### config.mk
export PLATFORM = ihp-sg13g2
export DESIGN_NAME = register_file
export DESIGN_NICKNAME = d
export VERILOG_FILES = /design/src/rtl/datapath_pkg.sv /design/src/rtl/regfile_read_port.sv /design/src/rtl/register_file.sv
export SDC_FILE = /design/constraint.sdc
export NUM_CORES = 2
export LEC_CHECK = 0
export ABC_AREA = 1
export BUFFER_PORTS_ARGS = -buffer_cell sg13g2_buf_2
export CAP_MARGIN = 20
export CORE_MARGIN = 20
export CORE_UTILIZATION = 55
export CTS_CLUSTER_SIZE = 8
export DETAILED_ROUTE_END_ITERATION = 8
export PLACE_DENSITY = 0.76
export SLEW_MARGIN = 20
export SYNTH_ARGS = -nofsm -noshare
export SYNTH_HDL_FRONTEND = slang
export SYNTH_HIERARCHICAL = 1
export SYNTH_SLANG_ARGS = --single-unit
### constraint.sdc
create_clock -name clk -period 0.93 [get_ports clk]
set_input_delay 0.093 -clock clk [delete_from_list [all_inputs] [get_ports clk]]
set_output_delay 0.093 -clock clk [all_outputs]
set_load 0.05 [all_outputs]
### src/rtl/datapath_pkg.sv
// datapath_pkg
//   Constants shared by the integer datapath blocks.
//   XLEN       : architectural register width in bits
//   REG_ADDR_W : width of a register index
//   NUM_REGS   : number of integer registers
//   ZERO_REG   : index of the hardwired-zero register
package datapath_pkg;

  localparam int XLEN       = 32;
  localparam int REG_ADDR_W = 5;
  localparam int NUM_REGS   = 32;

  localparam logic [REG_ADDR_W-1:0] ZERO_REG = 5'd0;

endpackage

### src/rtl/regfile_read_port.sv
// regfile_read_port
//   One combinational read port of the integer register file: a 2**ADDR_W:1
//   mux over the flattened register storage. Index 0 is forced to zero so the
//   port never depends on whatever the storage holds for x0.
// Ports:
//   regs_i : all registers, packed, register n in regs_i[n]
//   idx_i  : register index to read
//   data_o : contents of register idx_i (0 when idx_i is 0)
module regfile_read_port
  import datapath_pkg::*;
#(
  parameter int DATA_W = XLEN,
  parameter int ADDR_W = REG_ADDR_W
) (
  input  logic [(2**ADDR_W)-1:0][DATA_W-1:0] regs_i,
  input  logic [ADDR_W-1:0]                  idx_i,
  output logic [DATA_W-1:0]                  data_o
);

  assign data_o = (idx_i == ADDR_W'(ZERO_REG)) ? '0 : regs_i[idx_i];

endmodule

### src/rtl/register_file.sv
// register_file
//   32 x 32-bit integer register file with two combinational read ports and
//   one synchronous write port. x0 reads as zero and ignores writes. Storage
//   is plain flip-flops with asynchronous clear; there is no write-to-read
//   bypass, so a read of the register being written shows the old value until
//   the capturing edge.
// Ports:
//   clk        : clock, write port updates on its rising edge
//   rst_n      : asynchronous active-low reset, clears every register
//   rs1, rs2   : read port indices
//   rd         : write port index
//   write_data : value written to register rd
//   reg_write  : write enable, active high
//   read_data1 : contents of register rs1
//   read_data2 : contents of register rs2
module register_file
  import datapath_pkg::*;
#(
  parameter int DATA_W = XLEN,
  parameter int ADDR_W = REG_ADDR_W
) (
  input  logic              clk,
  input  logic              rst_n,
  input  logic [ADDR_W-1:0] rs1,
  input  logic [ADDR_W-1:0] rs2,
  input  logic [ADDR_W-1:0] rd,
  input  logic [DATA_W-1:0] write_data,
  input  logic              reg_write,
  output logic [DATA_W-1:0] read_data1,
  output logic [DATA_W-1:0] read_data2
);

  localparam int NREGS = 2**ADDR_W;

  logic [NREGS-1:0][DATA_W-1:0] regs_q;
  logic [NREGS-1:0][DATA_W-1:0] regs_d;

  // Entry 0 is pinned to zero here as well as in the read ports, so the
  // flops behind it are constant and get trimmed by synthesis.
  always_comb begin
    regs_d = regs_q;
    if (reg_write && (rd != ADDR_W'(ZERO_REG))) begin
      regs_d[rd] = write_data;
    end
    regs_d[0] = '0;
  end

  always_ff @(posedge clk or negedge rst_n) begin
    if (!rst_n) begin
      regs_q <= '0;
    end else begin
      regs_q <= regs_d;
    end
  end

  regfile_read_port #(
    .DATA_W (DATA_W),
    .ADDR_W (ADDR_W)
  ) u_read_port1 (
    .regs_i (regs_q),
    .idx_i  (rs1),
    .data_o (read_data1)
  );

  regfile_read_port #(
    .DATA_W (DATA_W),
    .ADDR_W (ADDR_W)
  ) u_read_port2 (
    .regs_i (regs_q),
    .idx_i  (rs2),
    .data_o (read_data2)
  );

endmodule

==> results.py <==
metrics = {
    "status": {
        "status": "finished, violations left",
        "violations": "fanout limit, setup timing",
    },
    "layout": {
        "layout-drive-gt1-share_pct": 21.1,
        "final_util_pct": 68.7,
        "final_nets": 11200,
        "reg_top3": "regs_q (992)",
        "largest_register_ffs": 992,
        "largest_register": "regs_q",
        "finalInstanceArea_mm2": 0.152,
        "syn_to_final_growth_pct": 23.9,
    },
    "floorplanning": {
        "die-area_mm2": 0.262,
        "die_y_um": 512,
        "start_util_pct": 55.5,
        "rows": 124,
        "boundaryPins": 114,
        "die_w_um": 512,
        "nWellTaps": 0,
        "core_mm2": 0.221,
    },
    "clocking": {
        "ctsRootBufferMaster": "buf_16",
        "htreeDepth": 5,
        "cts.sinks": 992,
        "clk_latency_ns": 0.42,
        "clk_pin_slew_ns": 0.02,
        "clk_path_buf_depth": 4,
        "cts_buffers": 173,
        "cts_tree": "done",
    },
    "worst_setup_path": {
        "reg2regPathDepth": 5,
        "critPathArrivalTime_ns": 1.56,
        "path_max_fanout": 8,
        "cp.required_ns": 0.84,
        "critical_path_class": "in2out",
        "start_kind": "input port",
        "worst_setup_path_end_kind": "output port",
        "timing.rr.end": "regs_q[459]$_DFFE_PN0P_",
        "reg2reg_slack_ns": 0.28,
        "r2r_start": "regs_q[459]$_DFFE_PN0P_",
    },
    "yosys": {
        "ys.warnings.count": 5,
        "yosys.cell_count.top_type": "nand2_1",
        "synth_seq_cells": 992,
        "synth_commonest_cells": "nand2_1 (1,557), o21ai_1 (1,054), nand3_1 (994)",
        "synth_area_leaders": "dfrbpq_1 (40%), nand2_1 (9.2%), o21ai_1 (7.8%)",
        "syn-cell-area_mm2": 0.123,
        "avgSynthCellArea_um2": 13.8,
        "yosysSeqAreaShare_pct": 39.6,
        "syn_inst": 8915,
        "ys_types": 27,
        "synth_top_area_share_pct": 39.6,
        "yosys.area.top_type": "dfrbpq_1",
        "ys.flop_type": "dfrbpq_1",
    },
    "sta": {
        "fin_crit_ns": 1.65,
        "drv_fanout": 1,
        "setup_viol_count_final": 76,
        "fmax_mhz": 604,
        "tightest_slew_ns": 0.498,
        "hold_viol": 0,
        "rsz0062_at_grt": "true",
        "skew_ns": 0,
        "timing.final.crit_share_pct": 178,
        "fin_ws_ns": -0.724,
        "slew_violations": 0,
        "max_slew_margin_pct": 80.2,
    },
    "global_routing": {
        "antenna_found_initial": 1,
        "grt_pass1_wl_um": 538000,
        "grt_max_degree": 17,
        "track_usage_pct": 17.7,
        "grt_pass1_vias": 67600,
        "grt_overflow_total": 0,
    },
    "drt": {
        "first_pass_iters": 5,
        "drt_wl_total_um": 377000,
        "routed_via_density": 6.68,
        "drc": 0,
        "ant_nets": 0,
        "routedWlPerCell_um": 33.7,
        "vias": 74800,
        "drt_iter0_drc": 7594,
    },
    "place": {
        "hpwlAfterDp_um": 286000,
        "dpl-instance-area_mm2": 0.141,
        "portBuffers": 113,
        "gp_congestion": 0.576,
    },
    "power_and_ir_drop": {
        "ir_drop_mv": 45.6,
        "p_leak_nw": 5720,
        "power.density_mw_per_mm2": 935,
    },
    "hold_path": {
        "hp-start": "write_data[31]",
        "hold-path-endpoint": "regs_q[383]$_DFFE_PN0P_",
        "min_path_cells": 3,
        "hold_class": "in2reg",
    },
    "run": {
        "cap_violations": 0,
    },
}
[placed cells by master (no fill, tap or decap)]
cell           synthesis  routed
dlygate4sd3_1          0      21
nand3_1              994     994
nand2_1             1557    1462
o21ai_1             1054    1054
buf_4                163     301
buf_2                142     416
nor3_2                 5       7
dfrbpq_1             992     752
buf_16                62     235
nor2_2                 9      85
a21oi_1              290     238
inv_1                795     742
inv_8                  5       6
buf_1                 92    1516
nand2b_2               2       3
nand3b_1             138     138
tielo                  1      64
nor2b_2               67      68
inv_2                  1      53
inv_4                  8       8
a21oi_2                6      58
nand2_2              277     372
nor2_1               597     521
nor2b_1              166     165
antennanp              0       1
nor3_1               231     229
nand2b_1             938     937
buf_8                320     504
nand4_1                3       3
dfrbpq_2               0     240
[logic make-up (layout without fill, tap and decap cells)]
kind of cell | after synthesis | in the layout | share of synthesized area (%)
buffers and inverters | 1588 | 3802 | 15.6
AO/OA/AOI/OAI | 1350 | 1350 | 10.0
other | 1 | 65 | 0.00591
AND/OR/NAND/NOR | 4984 | 4984 | 34.7
flip-flops | 992 | 992 | 39.6
[per-stage QoR]
step	setup TNS, ns	hold slack (ns)	instances	setup WS [ns]	total power [mW]
after floorplan	-7.82	0.190	8978	-0.125	86.1
after global routing	-45.96	0.0360	11200	-0.830	146
final	-38.29	0.139	11200	-0.724	142
after detailed placement	-235.49	0.289	11000	-1.31	97.0
after global placement	-194.02	0.284	11000	-0.861	95.8
after CTS	-40.59	0.0138	11200	-0.738	140
[final cells by class]
| type | instances | area (um^2) |
|---|---|---|
| clock buffer | 177 | 8030 |
| inverter | 809 | 4620 |
| fill | 9986 | 69200 |
| antenna | 1 | 5.44 |
| timing repair buffer | 2816 | 34000 |
| multi-input combinational | 6334 | 55800 |
| tie | 64 | 464 |
| sequential | 992 | 49000 |
[worst max-delay path: stages]
cell      delay, ns
buf_4          0.12
buf_16         0.10
buf_8          0.10
buf_8          0.11
buf_8          0.10
buf_4          0.11
nor2_1         0.04
nand3b_1       0.10
nand3_1        0.05
nand3_1        0.24
nand2_1        0.08
nor2b_2        0.19
buf_8          0.13
[layer usage]
| metal | up-vias | track usage (%) | wire length, um | share of wire, % |
|---|---|---|---|---|
| Metal5 | - | 0.193 | 3110 | 0.83 |
| Metal4 | 291 | 3.07 | 50800 | 13 |
| Metal3 | 6204 | 28.5 | 165000 | 44 |
| Metal2 | 34600 | 40.6 | 158000 | 42 |
| Metal1 | 33700 | - | - | - |
[report_power, final]
| part | total, mW | switching (mW) | internal, mW |
|---|---|---|---|
| clock network | 42.1 | 14.4 | 27.7 |
| registers | 72.4 | 4.21 | 68.2 |
| logic | 27.6 | 14.4 | 13.2 |
| total | 142 | 33.0 | 109 |
[worst max path at each step]
stage	startpoint	end	slack, ns	depth (start not counted)
after floorplan	rs1[3]	read_data1[10]	-0.13	12
after global placement	rs2[0]	read_data2[11]	-0.86	10
after detailed placement	rs1[1]	read_data1[30]	-1.31	13
after CTS	regs_q[534]$_DFFE_PN0P_	read_data1[22]	-0.74	9
after global routing	regs_q[450]$_DFFE_PN0P_	read_data2[2]	-0.83	8
final	rs1[0]	read_data1[1]	-0.72	13
[timing repair]
item | in CTS | in global routing
hold buffers | 21 | 0
pin swaps | 270 | 271
hold endpoints to repair | 106 | 0
resized for setup | 506 | 240
setup endpoints to repair | 64 | 64
setup buffers | 34 | 20
Power figures use the tool's default switching activity.
